Note: the PDK is modified. The flow below ran on IHP SG13G2 with a modified .lib file, in which the cells' delays, pin capacitances and power were randomly rescaled. The results are therefore not those of the original IHP SG13G2. The other PDK files (.lef, .gds, wire RC) are unchanged.

**src/rtl/adc3663_spi_cmd_sched.sv**
```systemverilog
// Command scheduler for the ADC3663 SPI engine: buffers PS register commands,
// interleaves periodic readback polls and closes each transaction on engine acks.
module adc3663_spi_cmd_sched #(
  parameter int unsigned FIFO_DEPTH     = 16,
  parameter int unsigned POLL_PERIOD    = 1000000,
  parameter int unsigned TIMEOUT_CYCLES = 4096,
  parameter int unsigned GAP_CYCLES     = 40,
  parameter int unsigned RD_SETTLE      = 20
) (
  input  logic                          sys_clk,
  input  logic                          sys_rst,
  input  logic                          cmd_wr_en,
  input  logic [22:0]                   cmd_wr_data,
  output logic                          cmd_full,
  output logic [$clog2(FIFO_DEPTH):0]   cmd_level,
  input  logic                          poll_en,
  input  logic [13:0]                   poll_addr,
  input  logic                          spi_wr_ack_i,
  input  logic                          spi_rd_ack_i,
  input  logic [7:0]                    spi_pdata_i,
  output logic                          adcfifo_empty_o,
  output logic                          spi_config_o,
  output logic                          spi_rw_flag_o,
  output logic [21:0]                   adc_data_o,
  output logic                          rd_valid_o,
  output logic [13:0]                   rd_addr_o,
  output logic [7:0]                    rd_data_o,
  output logic [7:0]                    poll_data_o,
  output logic                          poll_valid_o,
  output logic                          busy_o,
  output logic                          timeout_err_o,
  input  logic                          err_clr
);

  localparam int unsigned AW = $clog2(FIFO_DEPTH);
  localparam int unsigned LW = AW + 1;
  localparam int unsigned PW = $clog2(POLL_PERIOD + 1);
  localparam int unsigned TW = $clog2(TIMEOUT_CYCLES + 1);
  localparam int unsigned GW = $clog2(GAP_CYCLES + 1);
  localparam int unsigned SW = $clog2(RD_SETTLE + 1);

  typedef enum logic [2:0] {IDLE, ISSUE, WAIT_ACK, SETTLE, GAP} state_t;

  state_t          state;
  logic [22:0]     mem [FIFO_DEPTH];
  logic [AW-1:0]   wr_ptr;
  logic [AW-1:0]   rd_ptr;
  logic [LW-1:0]   level_nxt;
  logic            push;
  logic            pop;
  logic [PW-1:0]   poll_timer;
  logic            poll_pending;
  logic            poll_take;
  logic            wr_ack_q;
  logic            rd_ack_q;
  logic            wr_edge;
  logic            rd_edge;
  logic            cur_rw;
  logic [13:0]     cur_addr;
  logic [7:0]      cur_data;
  logic            cur_poll;
  logic [TW-1:0]   tmo_cnt;
  logic            tmo_hit;
  logic [GW-1:0]   gap_cnt;
  logic [SW-1:0]   settle_cnt;

  assign push      = cmd_wr_en && !cmd_full;
  assign pop       = (state == IDLE) && (cmd_level != '0);
  assign poll_take = (state == IDLE) && (cmd_level == '0) && poll_pending && poll_en;
  assign wr_edge   = spi_wr_ack_i && !wr_ack_q;
  assign rd_edge   = spi_rd_ack_i && !rd_ack_q;
  assign tmo_hit   = (tmo_cnt == TW'(TIMEOUT_CYCLES - 1));

  always_comb begin
    level_nxt = cmd_level;
    if (push && !pop)
      level_nxt = cmd_level + LW'(1);
    else if (pop && !push)
      level_nxt = cmd_level - LW'(1);
  end

  // FIFO pointers and occupancy; full is registered from the next level
  always_ff @(posedge sys_clk or posedge sys_rst) begin
    if (sys_rst) begin
      wr_ptr    <= '0;
      rd_ptr    <= '0;
      cmd_level <= '0;
      cmd_full  <= 1'b0;
    end else begin
      if (push) wr_ptr <= wr_ptr + AW'(1);
      if (pop)  rd_ptr <= rd_ptr + AW'(1);
      cmd_level <= level_nxt;
      cmd_full  <= (level_nxt == LW'(FIFO_DEPTH));
    end
  end

  always_ff @(posedge sys_clk) begin
    if (push) mem[wr_ptr] <= cmd_wr_data;
  end

  // A tick coinciding with a take re-arms the request
  always_ff @(posedge sys_clk or posedge sys_rst) begin
    if (sys_rst) begin
      poll_timer   <= '0;
      poll_pending <= 1'b0;
    end else if (!poll_en) begin
      poll_timer   <= '0;
      poll_pending <= 1'b0;
    end else if (poll_timer == PW'(POLL_PERIOD - 1)) begin
      poll_timer   <= '0;
      poll_pending <= 1'b1;
    end else begin
      poll_timer <= poll_timer + PW'(1);
      if (poll_take) poll_pending <= 1'b0;
    end
  end

  always_ff @(posedge sys_clk or posedge sys_rst) begin
    if (sys_rst) begin
      wr_ack_q <= 1'b0;
      rd_ack_q <= 1'b0;
    end else begin
      wr_ack_q <= spi_wr_ack_i;
      rd_ack_q <= spi_rd_ack_i;
    end
  end

  always_ff @(posedge sys_clk or posedge sys_rst) begin
    if (sys_rst) begin
      state           <= IDLE;
      cur_rw          <= 1'b0;
      cur_addr        <= '0;
      cur_data        <= '0;
      cur_poll        <= 1'b0;
      tmo_cnt         <= '0;
      gap_cnt         <= '0;
      settle_cnt      <= '0;
      adcfifo_empty_o <= 1'b1;
      spi_config_o    <= 1'b0;
      spi_rw_flag_o   <= 1'b0;
      adc_data_o      <= '0;
      rd_valid_o      <= 1'b0;
      rd_addr_o       <= '0;
      rd_data_o       <= '0;
      poll_data_o     <= '0;
      poll_valid_o    <= 1'b0;
      busy_o          <= 1'b0;
      timeout_err_o   <= 1'b0;
    end else begin
      rd_valid_o   <= 1'b0;
      poll_valid_o <= 1'b0;
      if (err_clr) timeout_err_o <= 1'b0;
      case (state)
        IDLE: begin
          if (pop) begin
            {cur_rw, cur_addr, cur_data} <= mem[rd_ptr];
            cur_poll <= 1'b0;
            state    <= ISSUE;
            busy_o   <= 1'b1;
          end else if (poll_take) begin
            cur_rw   <= 1'b1;
            cur_addr <= poll_addr;
            cur_data <= '0;
            cur_poll <= 1'b1;
            state    <= ISSUE;
            busy_o   <= 1'b1;
          end
        end
        ISSUE: begin
          adc_data_o      <= {cur_addr, cur_data};
          spi_rw_flag_o   <= cur_rw;
          adcfifo_empty_o <= 1'b0;
          spi_config_o    <= 1'b1;
          tmo_cnt         <= '0;
          state           <= WAIT_ACK;
        end
        WAIT_ACK: begin
          tmo_cnt <= tmo_cnt + TW'(1);
          if (tmo_hit) begin
            timeout_err_o   <= 1'b1;
            adcfifo_empty_o <= 1'b1;
            spi_config_o    <= 1'b0;
            gap_cnt         <= '0;
            state           <= GAP;
          end else if (cur_rw && rd_edge) begin
            settle_cnt <= '0;
            state      <= SETTLE;
          end else if (!cur_rw && wr_edge) begin
            adcfifo_empty_o <= 1'b1;
            spi_config_o    <= 1'b0;
            gap_cnt         <= '0;
            state           <= GAP;
          end
        end
        SETTLE: begin
          tmo_cnt <= tmo_cnt + TW'(1);
          if (tmo_hit) begin
            timeout_err_o   <= 1'b1;
            adcfifo_empty_o <= 1'b1;
            spi_config_o    <= 1'b0;
            gap_cnt         <= '0;
            state           <= GAP;
          end else if (settle_cnt == SW'(RD_SETTLE - 1)) begin
            if (cur_poll) begin
              poll_data_o  <= spi_pdata_i;
              poll_valid_o <= 1'b1;
            end else begin
              rd_addr_o  <= cur_addr;
              rd_data_o  <= spi_pdata_i;
              rd_valid_o <= 1'b1;
            end
            adcfifo_empty_o <= 1'b1;
            spi_config_o    <= 1'b0;
            gap_cnt         <= '0;
            state           <= GAP;
          end else begin
            settle_cnt <= settle_cnt + SW'(1);
          end
        end
        GAP: begin
          if (gap_cnt == GW'(GAP_CYCLES - 1)) begin
            state  <= IDLE;
            busy_o <= 1'b0;
          end else begin
            gap_cnt <= gap_cnt + GW'(1);
          end
        end
        default: begin
          state  <= IDLE;
          busy_o <= 1'b0;
        end
      endcase
    end
  end

endmodule

```
**config.mk**
```make
export PLATFORM = ihp-sg13g2
export DESIGN_NAME = adc3663_spi_cmd_sched
export DESIGN_NICKNAME = d
export VERILOG_FILES = /design/src/rtl/adc3663_spi_cmd_sched.sv
export SDC_FILE = /design/constraint.sdc
export NUM_CORES = 1
export LEC_CHECK = 0
export ABC_AREA = 1
export BUFFER_PORTS_ARGS = -buffer_cell sg13g2_buf_2
export CAP_MARGIN = 40
export CORE_ASPECT_RATIO = 1.2
export CORE_MARGIN = 22
export CORE_UTILIZATION = 40
export DETAILED_ROUTE_END_ITERATION = 8
export HOLD_SLACK_MARGIN = 0.15
export LIB_FILES = /design/modified/sg13g2_stdcell_typ_1p20V_25C.lib
export PLACE_DENSITY = 0.63
export SETUP_SLACK_MARGIN = 0.5
export SYNTH_ARGS = -nofsm -noshare
export SYNTH_HDL_FRONTEND = slang
export SYNTH_SLANG_ARGS = --single-unit
```
**constraint.sdc**
```tcl
create_clock -name sys_clk -period 6.5 [get_ports sys_clk]
set_input_delay 1.625 -clock sys_clk [delete_from_list [all_inputs] [get_ports sys_clk]]
set_output_delay 1.625 -clock sys_clk [all_outputs]
set_load 0.1 [all_outputs]
```
**ihp-sg13g2_excerpts/config.mk**
```make
# From ihp-sg13g2/config.mk (excerpt)
# A value set with ?= is a default, which the design's own settings replace.
export DONT_USE_CELLS += \
sg13g2_lgcp_1 \
sg13g2_sighold \
sg13g2_slgcp_1 \
sg13g2_dfrbp_2
export CORE_MARGIN ?= 17.5
export PLACE_DENSITY ?= 0.65
export MIN_ROUTING_LAYER    ?= Metal2
export MAX_ROUTING_LAYER    ?= Metal5
```
**ihp-sg13g2_excerpts/tech.lef**
```lef
# From ihp-sg13g2/lef/sg13g2_tech.lef (excerpt)
LAYER Metal2
  TYPE ROUTING ;
  DIRECTION VERTICAL ;
  PITCH 0.48 ;
  WIDTH 0.20 ;
END Metal2
LAYER Metal3
  TYPE ROUTING ;
  DIRECTION HORIZONTAL ;
  PITCH 0.42 ;
  WIDTH 0.20 ;
END Metal3
LAYER Metal4
  TYPE ROUTING ;
  DIRECTION VERTICAL ;
  PITCH 0.48 ;
  WIDTH 0.20 ;
END Metal4
LAYER Metal5
  TYPE ROUTING ;
  DIRECTION HORIZONTAL ;
  PITCH 0.42 ;
  WIDTH 0.20 ;
END Metal5
# From ihp-sg13g2/lef/sg13g2_stdcell.lef (excerpt)
SITE CoreSite
  CLASS CORE ;
  SIZE 0.48 BY 3.78 ;
END CoreSite
```
**ihp-sg13g2_excerpts/setRC.tcl**
```tcl
# From ihp-sg13g2/setRC.tcl (excerpt)
# Resistance in kohm and capacitance in pF, per um of wire. Final timing uses extracted values instead.
set_layer_rc -layer Metal2 -resistance 2.53519E-03 -capacitance 1.69121E-04
set_layer_rc -layer Metal3 -resistance 1.54329E-03 -capacitance 1.82832E-04
set_layer_rc -layer Metal4 -resistance 6.31424E-04 -capacitance 1.66454E-04
set_layer_rc -layer Metal5 -resistance 6.84051E-04 -capacitance 8.57431E-05
set_wire_rc -signal -resistance 2.07259E-03 -capacitance 1.73072E-04
set_wire_rc -clock -resistance 2.48603E-03 -capacitance 1.44812E-04
```
**ihp-sg13g2_excerpts/modified/cells.lib**
```liberty
/* modified .lib: these are not the original PDK's values */
/* An excerpt, not the whole library; the values are the modified ones that the flow read. It holds,
   for a selection of cell families, the type with the most instances after synthesis (run 1). Some
   cells of the worst setup path after synthesis (run 1) are included. Some of that path's arcs have
   their delay table, with only the index points near the path's slews and loads. Of an arc's
   conditions, only those that set its delay on the path are kept. The other tables are samples, cut
   to their first index points. Everything else is left out. */
/* /design/modified/sg13g2_stdcell_typ_1p20V_25C.lib (modified) */
library (sg13g2_stdcell_typ_1p20V_25C) {
  delay_model : table_lookup;
  capacitive_load_unit (1,pf);
  leakage_power_unit : "1pW";
  time_unit : "1ns";
  voltage_unit : "1V";
  input_threshold_pct_fall : 50;
  input_threshold_pct_rise : 50;
  nom_voltage : 1.2;
  output_threshold_pct_fall : 50;
  output_threshold_pct_rise : 50;
  slew_lower_threshold_pct_fall : 20;
  slew_lower_threshold_pct_rise : 20;
  slew_upper_threshold_pct_fall : 80;
  slew_upper_threshold_pct_rise : 80;
  power_lut_template (POWER_7x7ds1) {
    variable_1 : input_transition_time;
    variable_2 : total_output_net_capacitance;
  }
  lu_table_template (TIMING_DELAY_7x7ds1) {
    variable_1 : input_net_transition;
    variable_2 : total_output_net_capacitance;
  }
  power_lut_template (passive_POWER_7x1ds1) {
    variable_1 : input_transition_time;
  }
  cell (sg13g2_a21oi_1) {
    area : 9.072;
    cell_leakage_power : 216.362;
    pin (Y) {
      direction : "output";
      function : "!((A1*A2)+B1)";
      max_capacitance : 0.3;
      timing () {
        related_pin : "A1";
        timing_sense : negative_unate;
        timing_type : combinational;
        cell_rise (TIMING_DELAY_7x7ds1) {
          index_1 ("0.0186, 0.0966");
          index_2 ("0.001, 0.0234");
          values ( \
            "0.0802164, 0.305582", \
            "0.124228, 0.361087" \
          );
        }
      }
      internal_power () {
        related_pin : "B1";
        rise_power (POWER_7x7ds1) {
          index_1 ("0.0186, 0.0966, 0.174");
          index_2 ("0.001, 0.0234");
          values ( \
            "0.00176382, 0.00211574", \
            "0.00171707, 0.00192001", \
            "0.00183819, 0.0018598" \
          );
        }
      }
    }
    pin (A1) {
      direction : "input";
      capacitance : 0.00310434;
      rise_capacitance : 0.0030755;
      fall_capacitance : 0.00313318;
    }
    pin (A2) {
      direction : "input";
      capacitance : 0.00314097;
      rise_capacitance : 0.00318869;
      fall_capacitance : 0.00309325;
    }
    pin (B1) {
      direction : "input";
      capacitance : 0.00296464;
      rise_capacitance : 0.00303726;
      fall_capacitance : 0.00289202;
    }
  }
  cell (sg13g2_and2_1) {
    area : 9.072;
    cell_leakage_power : 330.264;
    pin (X) {
      direction : "output";
      function : "(A*B)";
      max_capacitance : 0.3;
      timing () {
        related_pin : "A";
        timing_sense : positive_unate;
        timing_type : combinational;
        cell_rise (TIMING_DELAY_7x7ds1) {
          index_1 ("0.0186, 0.0966");
          index_2 ("0.001, 0.0234, 0.039");
          values ( \
            "0.0676235, 0.137784, 0.182361", \
            "0.100457, 0.17161, 0.216109" \
          );
        }
      }
    }
    pin (A) {
      direction : "input";
      capacitance : 0.00287309;
      rise_capacitance : 0.00287514;
      fall_capacitance : 0.00287104;
    }
    pin (B) {
      direction : "input";
      capacitance : 0.00286582;
      rise_capacitance : 0.00292613;
      fall_capacitance : 0.0028055;
    }
  }
  cell (sg13g2_buf_1) {
    area : 7.2576;
    cell_leakage_power : 153.341;
    pin (X) {
      direction : "output";
      function : "A";
      max_capacitance : 0.3;
      timing () {
        related_pin : "A";
        timing_sense : positive_unate;
        timing_type : combinational;
        cell_rise (TIMING_DELAY_7x7ds1) {
          index_1 ("0.0186, 0.0966, 0.174, 0.3294, 0.6408");
          index_2 ("0.0234, 0.039, 0.0648");
          values ( \
            "0.171819, 0.236748, 0.34392", \
            "0.22235, 0.287384, 0.394388", \
            "0.254461, 0.319371, 0.426556", \
            "0.302029, 0.366817, 0.473518", \
            "0.371022, 0.435254, 0.541819" \
          );
        }
      }
    }
    pin (A) {
      direction : "input";
      capacitance : 0.002535;
      rise_capacitance : 0.00256786;
      fall_capacitance : 0.00250214;
    }
  }
  cell (sg13g2_dfrbpq_1) {
    area : 48.9888;
    cell_leakage_power : 913.824;
    pin (Q) {
      direction : "output";
      function : "IQ";
      max_capacitance : 0.3;
      timing () {
        related_pin : "CLK";
        timing_sense : non_unate;
        timing_type : rising_edge;
        cell_rise (TIMING_DELAY_7x7ds1) {
          index_1 ("0.0186, 0.0966, 0.174");
          index_2 ("0.001, 0.0234, 0.039");
          values ( \
            "0.159438, 0.225987, 0.270169", \
            "0.197761, 0.264896, 0.309197", \
            "0.223943, 0.290955, 0.335244" \
          );
        }
      }
    }
    pin (CLK) {
      direction : "input";
      capacitance : 0.00293586;
      rise_capacitance : 0.00314751;
      fall_capacitance : 0.00268893;
      internal_power () {
        rise_power (passive_POWER_7x1ds1) {
          index_1 ("0.0186, 0.0966");
          values ( \
            "0.0117096, 0.0113001" \
          );
        }
      }
    }
    pin (D) {
      direction : "input";
      capacitance : 0.0015048;
      rise_capacitance : 0.0014941;
      fall_capacitance : 0.0015155;
    }
    pin (RESET_B) {
      direction : "input";
      capacitance : 0.00539186;
      rise_capacitance : 0.00540239;
      fall_capacitance : 0.00538308;
    }
    ff (IQ,IQN) {
      clear : "RESET_B'";
      clocked_on : "CLK";
      next_state : "D";
    }
  }
  cell (sg13g2_inv_1) {
    area : 5.4432;
    cell_leakage_power : 119.706;
    pin (Y) {
      direction : "output";
      function : "!(A)";
      max_capacitance : 0.3;
      timing () {
        related_pin : "A";
        timing_sense : negative_unate;
        timing_type : combinational;
        cell_fall (TIMING_DELAY_7x7ds1) {
          index_1 ("0.0966, 0.174");
          index_2 ("0.001, 0.0234, 0.039");
          values ( \
            "0.0646852, 0.192095, 0.253436", \
            "0.0821631, 0.247589, 0.31976" \
          );
        }
      }
    }
    pin (A) {
      direction : "input";
      capacitance : 0.00324022;
      rise_capacitance : 0.0032987;
      fall_capacitance : 0.00318175;
    }
  }
  cell (sg13g2_mux2_1) {
    area : 18.144;
    cell_leakage_power : 517.312;
    pin (X) {
      direction : "output";
      function : "(!S*A0)+(S*A1)";
      max_capacitance : 0.3;
      timing () {
        related_pin : "A0";
        timing_sense : positive_unate;
        timing_type : combinational;
        cell_rise (TIMING_DELAY_7x7ds1) {
          index_1 ("0.0186, 0.0966, 0.174");
          index_2 ("0.001, 0.0234, 0.039");
          values ( \
            "0.0847611, 0.160528, 0.208152", \
            "0.122863, 0.198986, 0.246714", \
            "0.14879, 0.225872, 0.273753" \
          );
        }
      }
    }
    pin (A0) {
      direction : "input";
      capacitance : 0.00269713;
      rise_capacitance : 0.00273832;
      fall_capacitance : 0.00265594;
    }
    pin (A1) {
      direction : "input";
      capacitance : 0.00279807;
      rise_capacitance : 0.00283909;
      fall_capacitance : 0.00275705;
    }
    pin (S) {
      direction : "input";
      capacitance : 0.0048988;
      rise_capacitance : 0.00494369;
      fall_capacitance : 0.00485391;
    }
  }
  cell (sg13g2_nand2_1) {
    area : 7.2576;
    cell_leakage_power : 112.931;
    pin (Y) {
      direction : "output";
      function : "!(A*B)";
      max_capacitance : 0.3;
      timing () {
        related_pin : "A";
        timing_sense : negative_unate;
        timing_type : combinational;
        cell_fall (TIMING_DELAY_7x7ds1) {
          index_1 ("0.0186, 0.0966, 0.174, 0.3294");
          index_2 ("0.001, 0.0234, 0.039");
          values ( \
            "0.0419075, 0.172557, 0.261157", \
            "0.0735744, 0.230183, 0.319946", \
            "0.0914241, 0.279665, 0.375564", \
            "0.115834, 0.357445, 0.469948" \
          );
        }
      }
    }
    pin (A) {
      direction : "input";
      capacitance : 0.00395372;
      rise_capacitance : 0.00401087;
      fall_capacitance : 0.00389658;
    }
    pin (B) {
      direction : "input";
      capacitance : 0.00408002;
      rise_capacitance : 0.00424156;
      fall_capacitance : 0.00391847;
    }
  }
  cell (sg13g2_nor2_1) {
    area : 7.2576;
    cell_leakage_power : 165.018;
    pin (Y) {
      direction : "output";
      function : "!(A+B)";
      max_capacitance : 0.3;
      timing () {
        related_pin : "B";
        timing_sense : negative_unate;
        timing_type : combinational;
        cell_rise (TIMING_DELAY_7x7ds1) {
          index_1 ("0.0966, 0.174, 0.3294");
          index_2 ("0.001, 0.0234, 0.039");
          values ( \
            "0.0629838, 0.219443, 0.316851", \
            "0.0763281, 0.255365, 0.354163", \
            "0.0945395, 0.318455, 0.427468" \
          );
        }
      }
      internal_power () {
        related_pin : "B";
        rise_power (POWER_7x7ds1) {
          index_1 ("0.0186, 0.0966, 0.174");
          index_2 ("0.001, 0.0234, 0.039");
          values ( \
            "0.00150292, 0.00178403, 0.00178571", \
            "0.00144679, 0.0016136, 0.0016375", \
            "0.00155047, 0.00159872, 0.00161153" \
          );
        }
      }
    }
    pin (A) {
      direction : "input";
      capacitance : 0.00419614;
      rise_capacitance : 0.00415681;
      fall_capacitance : 0.00423547;
    }
    pin (B) {
      direction : "input";
      capacitance : 0.0040283;
      rise_capacitance : 0.00413002;
      fall_capacitance : 0.00392657;
    }
  }
  cell (sg13g2_nor2b_1) {
    area : 9.072;
    pin (Y) {
      direction : "output";
      function : "!(A+!B_N)";
      max_capacitance : 0.3;
      timing () {
        related_pin : "B_N";
        timing_sense : positive_unate;
        timing_type : combinational;
        cell_rise (TIMING_DELAY_7x7ds1) {
          index_1 ("0.0186, 0.0966");
          index_2 ("0.001, 0.0234, 0.039");
          values ( \
            "0.0776418, 0.219455, 0.316434", \
            "0.113863, 0.255944, 0.35322" \
          );
        }
      }
    }
    pin (A) {
      direction : "input";
      capacitance : 0.0040344;
      rise_capacitance : 0.00413638;
      fall_capacitance : 0.00393242;
    }
    pin (B_N) {
      direction : "input";
      capacitance : 0.00312698;
      rise_capacitance : 0.00316866;
      fall_capacitance : 0.00308532;
    }
  }
  cell (sg13g2_o21ai_1) {
    area : 9.072;
    cell_leakage_power : 309.002;
    pin (Y) {
      direction : "output";
      function : "!((A1+A2)*B1)";
      max_capacitance : 0.3;
      timing () {
        related_pin : "B1";
        timing_sense : negative_unate;
        timing_type : combinational;
        when : "(!A1 * A2)";
        cell_rise (TIMING_DELAY_7x7ds1) {
          index_1 ("0.0186, 0.0966, 0.174, 0.3294");
          index_2 ("0.001, 0.0234, 0.039");
          values ( \
            "0.0353853, 0.140215, 0.210804", \
            "0.0674892, 0.198796, 0.270919", \
            "0.0843916, 0.247658, 0.325689", \
            "0.108347, 0.326128, 0.421108" \
          );
        }
      }
    }
    pin (A1) {
      direction : "input";
      capacitance : 0.00468645;
      rise_capacitance : 0.00481521;
      fall_capacitance : 0.0045577;
    }
    pin (A2) {
      direction : "input";
      capacitance : 0.00464343;
      rise_capacitance : 0.00490328;
      fall_capacitance : 0.00438359;
    }
    pin (B1) {
      direction : "input";
      capacitance : 0.00446139;
      rise_capacitance : 0.00458647;
      fall_capacitance : 0.0043363;
    }
  }
  cell (sg13g2_tiehi) {
    area : 7.2576;
    cell_leakage_power : 81.8732;
    pin (L_HI) {
      direction : "output";
      function : "1";
    }
  }
  cell (sg13g2_xnor2_1) {
    area : 14.5152;
    cell_leakage_power : 262.935;
    pin (Y) {
      direction : "output";
      function : "!(A^B)";
      max_capacitance : 0.3;
      timing () {
        related_pin : "A";
        timing_sense : non_unate;
        timing_type : combinational;
        cell_rise (TIMING_DELAY_7x7ds1) {
          index_1 ("0.0186, 0.0966");
          index_2 ("0.001, 0.0234, 0.039");
          values ( \
            "0.0636434, 0.218106, 0.323326", \
            "0.0958672, 0.255742, 0.361388" \
          );
        }
      }
    }
    pin (A) {
      direction : "input";
      capacitance : 0.0059591;
      rise_capacitance : 0.00599428;
      fall_capacitance : 0.00592392;
    }
    pin (B) {
      direction : "input";
      capacitance : 0.00539361;
      rise_capacitance : 0.00541619;
      fall_capacitance : 0.00537103;
    }
  }
}
```
Results with the modified .lib:
The excerpt's cells in the synthesized netlist (run 1)
Cells by type: dfrbpq_1 (number 515, total area 25229.2 µm²); nor2_1 (number 421, total area 3055.4 µm²); a21oi_1 (number 416, total area 3774.0 µm²); inv_1 (number 221, total area 1202.9 µm²); o21ai_1 (number 216, total area 1959.6 µm²); buf_1 (number 208, total area 1509.6 µm²); nand2_1 (number 184, total area 1335.4 µm²); and2_1 (number 48, total area 435.5 µm²); mux2_1 (number 37, total area 671.3 µm²); xnor2_1 (number 11, total area 159.7 µm²); nor2b_1 (number 9, total area 81.6 µm²); tiehi (number 1, total area 7.3 µm²); other types (20) (number 288, total area 3161.9 µm²); total (number 2575, total area 42583.3 µm²).

Cell delays on the worst setup path before layout (run 1)
OpenSTA, ideal clock, no wires.

Path type: input-to-reg. Input arrival: 1.6250 ns.

Arc by arc: nor2b_1 (arc B_N -> Y, edges rise -> rise, slew at the input 0.0000 ns, output load 0.0087 pF, cell delay 0.1178 ns); inv_1 (arc A -> Y, edges rise -> fall, slew at the input 0.1485 ns, output load 0.0160 pF, cell delay 0.1789 ns); nor2_1 (arc B -> Y, edges fall -> rise, slew at the input 0.1291 ns, output load 0.0134 pF, cell delay 0.1607 ns); nand2_1 (arc A -> Y, edges rise -> fall, slew at the input 0.1522 ns, output load 0.0255 pF, cell delay 0.2782 ns); nor2_1 (arc B -> Y, edges fall -> rise, slew at the input 0.2344 ns, output load 0.0051 pF, cell delay 0.1197 ns); buf_1 (arc A -> X, edges rise -> rise, slew at the input 0.1033 ns, output load 0.0366 pF, cell delay 0.2802 ns); buf_1 (arc A -> X, edges rise -> rise, slew at the input 0.2343 ns, output load 0.0374 pF, cell delay 0.3312 ns); nand2_1 (arc A -> Y, edges rise -> fall, slew at the input 0.2402 ns, output load 0.0043 pF, cell delay 0.1332 ns); o21ai_1 (arc B1 -> Y, edges fall -> rise, slew at the input 0.1020 ns, output load 0.0015 pF, cell delay 0.0716 ns).

Data arrival time: 3.2965 ns. Data required time: 6.3550 ns. Slack: 3.0585 ns.

Results with the modified .lib:
==> results.cfg, run 1 <==
[cts]
cts_tree = built
cts_hold_buf = 0
path_clk_slew_ns = 0.04
cts_buffers = 82
cts_setup_buffers = 0
cts.sinks = 515
root_buffer = buf_16
clk_latency_ns = 0.56
htree_levels = 4
cts_resized = 0
clockBufferDepth = 3

[synthesis]
synth_comb_area_leader = simple AND/OR/NAND/NOR gates
synth-xor-area-share_pct = 0.477
yosysWarningCount = 1
synth_compound_area_share_pct = 15.8
synth_cell_type_count = 32
synth_seq_cells = 515
synth_area_um2 = 42600
yosys.area_share.simple_pct = 16.2
synth.area.mux_share_pct = 1.58
avgSynthCellArea_um2 = 16.5
syn_inst = 2575
seq_area_frac_synth_pct = 59.2

[power_and_ir_drop]
vdd_drop_max_mv = 2.98
power.total_mw = 13.8
p_leak_nw = 5430
p_per_area_nw_per_um2 = 269

[final_layout]
stdcell_area_um2 = 51100
multi_input_area_um2 = 14500
drive_gt1_share_pct = 7.47
regArea_um2 = 25200
fillers = 6070
syn_to_final_growth_pct = 20.1
nets = 3253
num_antenna_cells = 0

[floorplan]
die_area_um2 = 137000
die_h_um = 401
dieWidth_um = 342
start_util_pct = 40.3
io_pins = 117
core-area_um2 = 106000
nWellTaps = 0
num_rows = 94

[route]
drc = 0
vias = 19300
drt_iter0_markers = 1034
viasPerCell = 6.00
drt_wl_total_mm = 93.0
wire_per_inst_um = 28.9
first_pass_iters = 5
final_antenna_net_count = 0

[timing]
rsz0062_at_grt = false
relSlewSlack_pct = 74.1
period_needed_ns = 4.07
hold_viol = 0
slew_viol_final = 0
holdWs_ns = 0.315
fanout_violations = 1
worst_slew_pin_slew_ns = 0.648
finClkSkew_ns = 0.0205
period_share_pct = 62.7
timing.fmax_ghz = 0.245
fin_setup_tns_ns = 0
finalSetupViolCount = 0

[worst_setup_path]
cp_max_fo = 7
crit_type = in2reg
cp.arrival_ns = 4.46
crit_path_start_kind = primary input
required_ns = 6.89
endpoint_kind = register

[place]
gp_congestion = 0.515
dp_hpwl_mm = 71.8
portBuffers = 116
place_area_um2 = 46700

[global_routing]
antenna_found_initial = 0
gr-total-overflow = 0
grtUsageTotal_pct = 8.83
grt_pass1_vias = 19700
grt_max_degree = 17
grt_first_pass_wirelength_mm = 142

[hold_path]
hold_path_class = reg2reg

[flow_run]
drv_cap = 0

[status]
violations = fanout limit
status = finished with violations
-- report_power, final --
group / switching, mW / internal, mW / total [mW]
clock: 1.07 / 2.18 / 3.25
sequential: 0.541 / 6.55 / 7.10
combinational: 2.51 / 0.915 / 3.42
total: 4.11 / 9.65 / 13.8
-- cell type report --
class                   instances  share of cell area (%)
clock buffers                  97                    8.61
repair buffers                389                    5.96
tie cells                     368                    5.22
clock inverters                 1                  0.0213
flip-flops and latches        515                    49.3
inverters                     225                    2.41
multi-input cells            1620                    28.4
-- critical path, cell delays in order --
cell	delay, ns
buf_2	0.08
nor2b_1	0.20
inv_1	0.27
nor2_1	0.21
nand2_1	0.26
nor2_1	0.48
buf_1	0.43
buf_1	0.36
buf_1	0.31
nand2_1	0.13
o21ai_1	0.09
-- per-stage QoR --
stage	worst slack, ns	instances	util [%]
after CTS	2.48	3215	48.3
after detailed placement	1.91	3117	44.2
after global routing	2.16	3215	48.3
after floorplan	2.48	2942	-
final	2.43	3215	48.3
after global placement	1.92	3117	44.2
-- placed cells by master, fill, tap and decap left out --
cell type | Yosys | final
nand3_1 | 56 | 56
nor2_2 | 4 | 4
xor2_1 | 3 | 3
a21o_1 | 19 | 19
nor3_1 | 54 | 54
o21ai_1 | 216 | 216
tiehi | 1 | 368
nor4_2 | 2 | 2
a221oi_1 | 40 | 40
a22oi_1 | 17 | 17
nor4_1 | 25 | 25
dfrbpq_1 | 515 | 515
nand2_2 | 5 | 5
nor2b_2 | 1 | 1
inv_4 | 0 | 1
nor2b_1 | 9 | 9
inv_1 | 221 | 220
and2_1 | 48 | 48
inv_2 | 4 | 5
nand3b_1 | 16 | 16
buf_16 | 0 | 97
nand2_1 | 184 | 184
a21oi_1 | 416 | 416
nor2_1 | 421 | 421
and3_1 | 1 | 1
buf_2 | 4 | 120
nand4_1 | 12 | 12
xnor2_1 | 11 | 11
mux2_1 | 37 | 37
buf_4 | 1 | 1
nand2b_1 | 19 | 19
buf_1 | 208 | 268
nor3_2 | 4 | 4
-- flip-flops by register name (all words and copies together), names as in the netlist, 5 cells and up --
name	cells
poll_data_o	8
rd_data_o	8
settle_cnt	5
tmo_cnt	13
mem	368
cur_data	8
poll_timer	20
gap_cnt	6
cmd_level	5
rd_addr_o	14
adc_data_o	22
cur_addr	14
-- cells by family (layout without fill, tap and decap cells) --
logic type,count (synthesis),in the layout
muxes,37,37
and+or+nand+nor,861,861
AOI/OAI and AO/OA,708,708
other,1,368
xor gates and xnor gates,14,14
DFF,515,515
buffers and inverters,439,712
-- Yosys cell counts --
library cell	instances	area share, %
buf_1	208	3.5
and2_1	48	1.0
inv_2	4	0.068
nand3_1	56	1.2
a21oi_1	416	8.9
a22oi_1	17	0.43
buf_4	1	0.034
nand4_1	12	0.31
xnor2_1	11	0.37
and3_1	1	0.030
o21ai_1	216	4.6
nor3_1	54	1.2
tiehi	1	0.017
nand2_1	184	3.1
dfrbpq_1	515	59
buf_8	1	0.055
a21o_1	19	0.57
nor4_2	2	0.10
buf_2	4	0.085
nor2b_2	1	0.030
nand2_2	5	0.13
nor2_1	421	7.2
nor2_2	4	0.10
mux2_1	37	1.6
nor2b_1	9	0.19
nor3_2	4	0.15
nor4_1	25	0.64
a221oi_1	40	1.4
nand3b_1	16	0.48
inv_1	221	2.8
xor2_1	3	0.10
nand2b_1	19	0.40
-- path summary, 6_finish.rpt --
check	startpoint	endpoint	slack [ns]	cells past startpoint
worst max-delay path	cmd_wr_en	mem[9][14]$_DFFE_PP_	2.43	11
worst min-delay path	poll_timer[0]$_DFF_PP0_	poll_timer[0]$_DFF_PP0_	0.31	1
worst max register to register	rd_ptr[1]$_DFFE_PP0P_	cur_addr[11]$_DFFE_PP0P_	2.60	12
worst min register to register	poll_timer[0]$_DFF_PP0_	poll_timer[0]$_DFF_PP0_	0.31	1
max in group asynchronous	sys_rst	adc_data_o[16]$_DFFE_PP0P_	3.72	5
min in group asynchronous	sys_rst	gap_cnt[3]$_DFFE_PP0P_	1.47	2
-- layer usage --
layer / routed length, um / GRT usage [%] / vias up
Metal1: - / - / 9853
Metal2: 49100 / 22.2 / 8982
Metal3: 40400 / 13.7 / 453
Metal4: 3320 / 0.236 / 11
Metal5: 129 / 0 / -
No activity file was read; power rests on OpenSTA's default activity.
==> run 2, diff against run 1 <==
- PLACE_DENSITY: 0.63 -> 0.65
- clock period: 6.5 -> 3.49 ns (I/O delays scaled with it)
Results with the modified .lib:
==> results.cfg, run 2 (synthesis results as in run 1) <==
[final_layout]
stdcell_area_um2 = 51900
drive_gt1_share_pct = 9.40
top_regs = mem (368), adc_data_o (22), poll_timer (20)
num_antenna_cells = 0
nets = 3315
regMostFlops = mem
final_cell_mix = dfrbpq_1 (514), nor2_1 (421), a21oi_1 (416)
syn_to_final_growth_pct = 21.9
largest_reg_flops = 368
layout_commonest_cell = dfrbpq_1
utilization_pct = 49.1

[power_and_ir_drop]
p_clk_share_pct = 23.4
p_per_area_nw_per_um2 = 498
power.total_mw = 25.9
switching_share_pct = 30.0
seqPwrFrac_pct = 51.1
vdd_drop_max_mv = 7.50
internal_power_mw = 18.1
p_switching_mw = 7.76
p_leak_nw = 5390
p_comb_share_pct = 25.5

[worst_setup_path]
cp_common_cell = buf_2
cp_max_fo = 8
endpoint_kind = register
cp.arrival_ns = 3.24
required_ns = 3.89
critPathTopFamily = buffers and inverters
crit_path_start_kind = register
crit_type = reg2reg
max_stage_delay_ns = 0.34
crit_slowest_cell = buf_2
worst-path-buf-inv = 5
cp_cell_sequence = buf_2 -> buf_2 -> buf_2 -> buf_1 -> mux2_1 -> a221oi_1 -> nor3_1 -> nand3b_1 -> buf_1 -> nand3_1 -> o21ai_1

[place]
dp_hpwl_mm = 72.7
gp_congestion = 0.520
portBuffers = 116
place_area_um2 = 47300

[floorplan]
die_h_um = 401
start_util_pct = 40.3
dieWidth_um = 342
num_rows = 94
io_pins = 117
core-area_um2 = 106000
die_area_um2 = 137000
nWellTaps = 0

[cts]
cts_buffers = 82
root_buffer = buf_16
clockBufferDepth = 3
path_clk_slew_ns = 0.04
cts_tree = built
htree_levels = 4
cts.sinks = 515
clk_latency_ns = 0.56

[flow_run]
drv_cap = 0

[timing]
period_needed_ns = 2.84
relSlewSlack_pct = 69.3
fin_setup_tns_ns = 0
worst_slew_pin_slew_ns = 0.769
period_share_pct = 81.2
hold_viol = 0
finalSetupViolCount = 0
finClkSkew_ns = 0.0173
slew_viol_final = 0
rsz0062_at_grt = true
timing.fmax_ghz = 0.353
fanout_violations = 1

[route]
top_layer = Metal4
wl_metal2_mm = 50.7
drt_wl_total_mm = 93.7
wl_metal4_mm = 3.76
metal3_length_mm = 39.2
drt_iter0_markers = 1108
viasPerCell = 6.00
drc = 0
wire_per_inst_um = 28.6
first_pass_iters = 5
vias = 19700
final_antenna_net_count = 0

[global_routing]
grt_first_pass_wirelength_mm = 141
grt_pass1_vias = 19400
grt_max_degree = 17
gr-total-overflow = 0
antenna_found_initial = 0
grtUsageTotal_pct = 8.79

[status]
status = finished with violations
violations = fanout limit

[hold_path]
hold_path_class = reg2reg
-- run 2: layout make-up --
| cell class | count | area [um2] |
|---|---|---|
| Fill cell | 6010 | 53800 |
| Sequential cell | 515 | 25200 |
| Multi-Input combinational cell | 1620 | 14500 |
| Clock buffer | 97 | 4400 |
| Timing Repair Buffer | 451 | 3830 |
| Tie cell | 368 | 2670 |
| Inverter | 225 | 1240 |
| Clock inverter | 1 | 10.9 |
-- run 2: what timing repair did --
item	4_1_cts	5_1_grt
gates resized for setup	4	13
setup buffers	0	17
endpoints found under the hold margin	0	0
setup endpoints to repair	19	57
hold buffers	0	0
pin swaps	0	9
-- run 2: through the flow --
step | cells | worst slack, ns | hold WS (ns)
3_5_place_dp | 3162 | 0.252 | 0.328
5_1_grt | 3277 | 0.447 | 0.351
3_3_place_gp | 3162 | 0.345 | 0.302
2_1_floorplan | 2942 | 0.801 | 0.287
4_1_cts | 3260 | 0.541 | 0.341
6_report | 3277 | 0.655 | 0.339
-- run 2: power by group through the flow --
stage | clock (mW) | combinational (mW) | sequential [mW]
6_report | 6.07 | 6.59 | 13.2
5_1_grt | 6.29 | 7.30 | 13.4
4_1_cts | 6.09 | 6.55 | 13.2
3_5_place_dp | 0 | 6.49 | 13.3
3_3_place_gp | 0 | 6.35 | 13.2
2_1_floorplan | 0 | 3.72 | 13.7
-- run 2: worst paths after layout --
path,from,to,slack [ns],cells after the start
worst max-delay path,rd_ptr[0]$_DFFE_PP0P_,cur_addr[6]$_DFFE_PP0P_,0.65,11
worst min register to register,rd_data_o[3]$_DFFE_PP0P_,rd_data_o[3]$_DFFE_PP0P_,0.34,1
worst min-delay path,rd_data_o[3]$_DFFE_PP0P_,rd_data_o[3]$_DFFE_PP0P_,0.34,1
min in group asynchronous,sys_rst,adc_data_o[1]$_DFFE_PP0P_,0.93,3
worst max register to register,rd_ptr[0]$_DFFE_PP0P_,cur_addr[6]$_DFFE_PP0P_,0.65,11
max in group asynchronous,sys_rst,adc_data_o[18]$_DFFE_PP0P_,1.90,4
-- run 2: layer usage --
metal / GRT usage [%] / up-vias
Metal4: 0.161 / 0
Metal3: 13.0 / 519
Metal5: 0 / -
Metal1: - / 9985
Metal2: 23.1 / 9156
==> run 3, diff against run 2 <==
- ABC_AREA: 1 -> 0
- PLACE_DENSITY: 0.65 -> 0.63
- clock period: 3.49 -> 2.75 ns (I/O delays scaled with it)
Results with the modified .lib:
==> results.cfg, run 3 <==
[final_layout]
syn_to_final_growth_pct = 20.6
largest_reg_flops = 368
layout_commonest_cell = dfrbpq_1
regMostFlops = mem
utilization_pct = 48.7
drive_gt1_share_pct = 13.7
nets = 2347
final_cell_mix = dfrbpq_1 (514), mux2_1 (443), tiehi (368)
num_antenna_cells = 0
fillers = 5658
top_regs = mem (368), adc_data_o (22), poll_timer (20)

[route]
drc = 0
drt_iter0_markers = 535
first_pass_iters = 4
drt_wl_total_mm = 76.3
wire_per_inst_um = 33.0
viasPerCell = 6.04
final_antenna_net_count = 0
vias = 14000

[synthesis]
synth_ff_type = dfrbpq_1
yosys.area.top_type = dfrbpq_1
avgSynthCellArea_um2 = 25.4
synth_top_area_share_pct = 58.9
synth.top_cells.by_count = dfrbpq_1 (515), mux2_1 (443), buf_1 (93), mux4_1 (92), buf_2 (84)
seq_area_frac_synth_pct = 58.9
synth_cell_type_count = 35
synth_area_um2 = 42800
synth.area.top_cells = dfrbpq_1 (59%), mux2_1 (19%), mux4_1 (8.2%)
syn_inst = 1688
yosysWarningCount = 1
synth_seq_cells = 515
yosysMostFrequentCell = dfrbpq_1

[timing]
slew_viol_final = 0
relSlewSlack_pct = 75.1
timing.fmax_ghz = 0.472
hold_viol = 0
fin_setup_tns_ns = 0
rsz0062_at_grt = true
holdWs_ns = 0.270
finalSetupViolCount = 0
fanout_violations = 1
worst_slew_pin_slew_ns = 0.623
finClkSkew_ns = 0.0106
period_share_pct = 77.1
period_needed_ns = 2.12

[cts]
clk_latency_ns = 0.55
cts_tree = built
cts_buffers = 82
root_buffer = buf_16
path_clk_slew_ns = 0.04
cts.sinks = 515
htree_levels = 4
clockBufferDepth = 3

[worst_setup_path]
cp_max_fo = 6
required_ns = 3.18
crit_type = reg2reg
crit_path_start_kind = register
endpoint_kind = register
cp.arrival_ns = 2.55

[place]
portBuffers = 116
gp_congestion = 0.496
dp_hpwl_mm = 57.8

[floorplan]
io_pins = 117
dieWidth_um = 343
num_rows = 94
core-area_um2 = 106000
nWellTaps = 0
start_util_pct = 40.4
die_h_um = 402
die_area_um2 = 138000

[status]
status = finished with violations
violations = fanout limit

[global_routing]
gr-total-overflow = 0
grt_pass1_vias = 15400
grt_max_degree = 17
antenna_found_initial = 0
grt_first_pass_wirelength_mm = 115
grtUsageTotal_pct = 7.20

[power_and_ir_drop]
p_per_area_nw_per_um2 = 605
seqPwrFrac_pct = 52.3
switching_share_pct = 23.8
p_clk_share_pct = 24.6
p_comb_share_pct = 23.1
p_leak_nw = 5580
p_switching_mw = 7.43
internal_power_mw = 23.8
vdd_drop_max_mv = 5.94

[flow_run]
drv_cap = 0

[hold_path]
hold_path_class = in2reg
## run 3: power by group through the flow
stage / sequential [mW] / combinational, mW / clock (mW)
after CTS: 16.4 / 7.30 / 7.73
after detailed placement: 16.5 / 7.24 / 0
after global placement: 16.4 / 7.14 / 0
final: 16.3 / 7.22 / 7.67
after global routing: 16.6 / 7.83 / 7.99
after floorplan: 16.6 / 5.04 / 0
## run 3: per-stage QoR
step	setup slack, ns	instance area [um2]	cells	power [mW]
floorplan	0.555	45500	2055	21.6
global placement	0.192	47100	2205	23.5
detailed placement	0.163	47100	2205	23.7
CTS	0.519	51500	2303	31.4
global route	0.489	51600	2309	32.4
finish	0.631	51600	2309	31.2
## run 3: critical path, cell delays in order, from the launching register on
cell      delay, ns
dfrbpq_1       0.23
buf_1          0.25
inv_1          0.23
nand4_1        0.24
a221oi_1       0.34
buf_1          0.32
o21ai_1        0.13
a21o_1         0.25
## run 3: what timing repair did
item | in CTS | in global routing
gates resized for setup | 3 | 10
pin swaps | 0 | 4
setup buffers | 0 | 6
setup endpoints to repair | 6 | 44
hold buffers | 0 | 0
## run 3: routing by layer
layer   global-route usage, %  wire length [um]
Metal5                      0                38
Metal4                 0.0155               787
Metal2                   18.0             41600
Metal3                   11.5             33900
## run 3: kinds of logic (layout without fill, tap and decap cells)
kind of cell	after synthesis	in the layout	synth area share (%)
AO/OA/AOI/OAI	138	138	3.31
XOR/XNOR	27	27	0.915
buffers and inverters	227	481	4.59
flip-flops	515	515	58.9
multiplexers	535	535	27.0
other	1	368	0.0170
AND/OR/NAND/NOR	245	245	5.28
## run 3: final timing paths
| path | start | end | slack [ns] | cells after the start |
|---|---|---|---|---|
| max | state[0]$_DFFE_PP0P_ | settle_cnt[4]$_DFFE_PP0P_ | 0.63 | 7 |
| min | spi_wr_ack_i | wr_ack_q$_DFF_PP0_ | 0.27 | 1 |
| max reg2reg | state[0]$_DFFE_PP0P_ | settle_cnt[4]$_DFFE_PP0P_ | 0.63 | 7 |
| min reg2reg | mem[5][21]$_DFFE_PP_ | mem[5][21]$_DFFE_PP_ | 0.33 | 1 |
| max in group asynchronous | sys_rst | wr_ptr[3]$_DFFE_PP0P_ | 1.42 | 4 |
| min in group asynchronous | sys_rst | rd_addr_o[4]$_DFFE_PP0P_ | 0.48 | 2 |
## run 3: final cells by class
cell class	instances	area, um2	area share [%]
Sequential cell	515	25200	48.9
Multi-Input combinational cell	945	15600	30.3
Clock buffer	97	4400	8.52
Timing Repair Buffer	356	3530	6.84
Tie cell	368	2670	5.17
Inverter	27	152	0.295
Clock inverter	1	10.9	0.0211
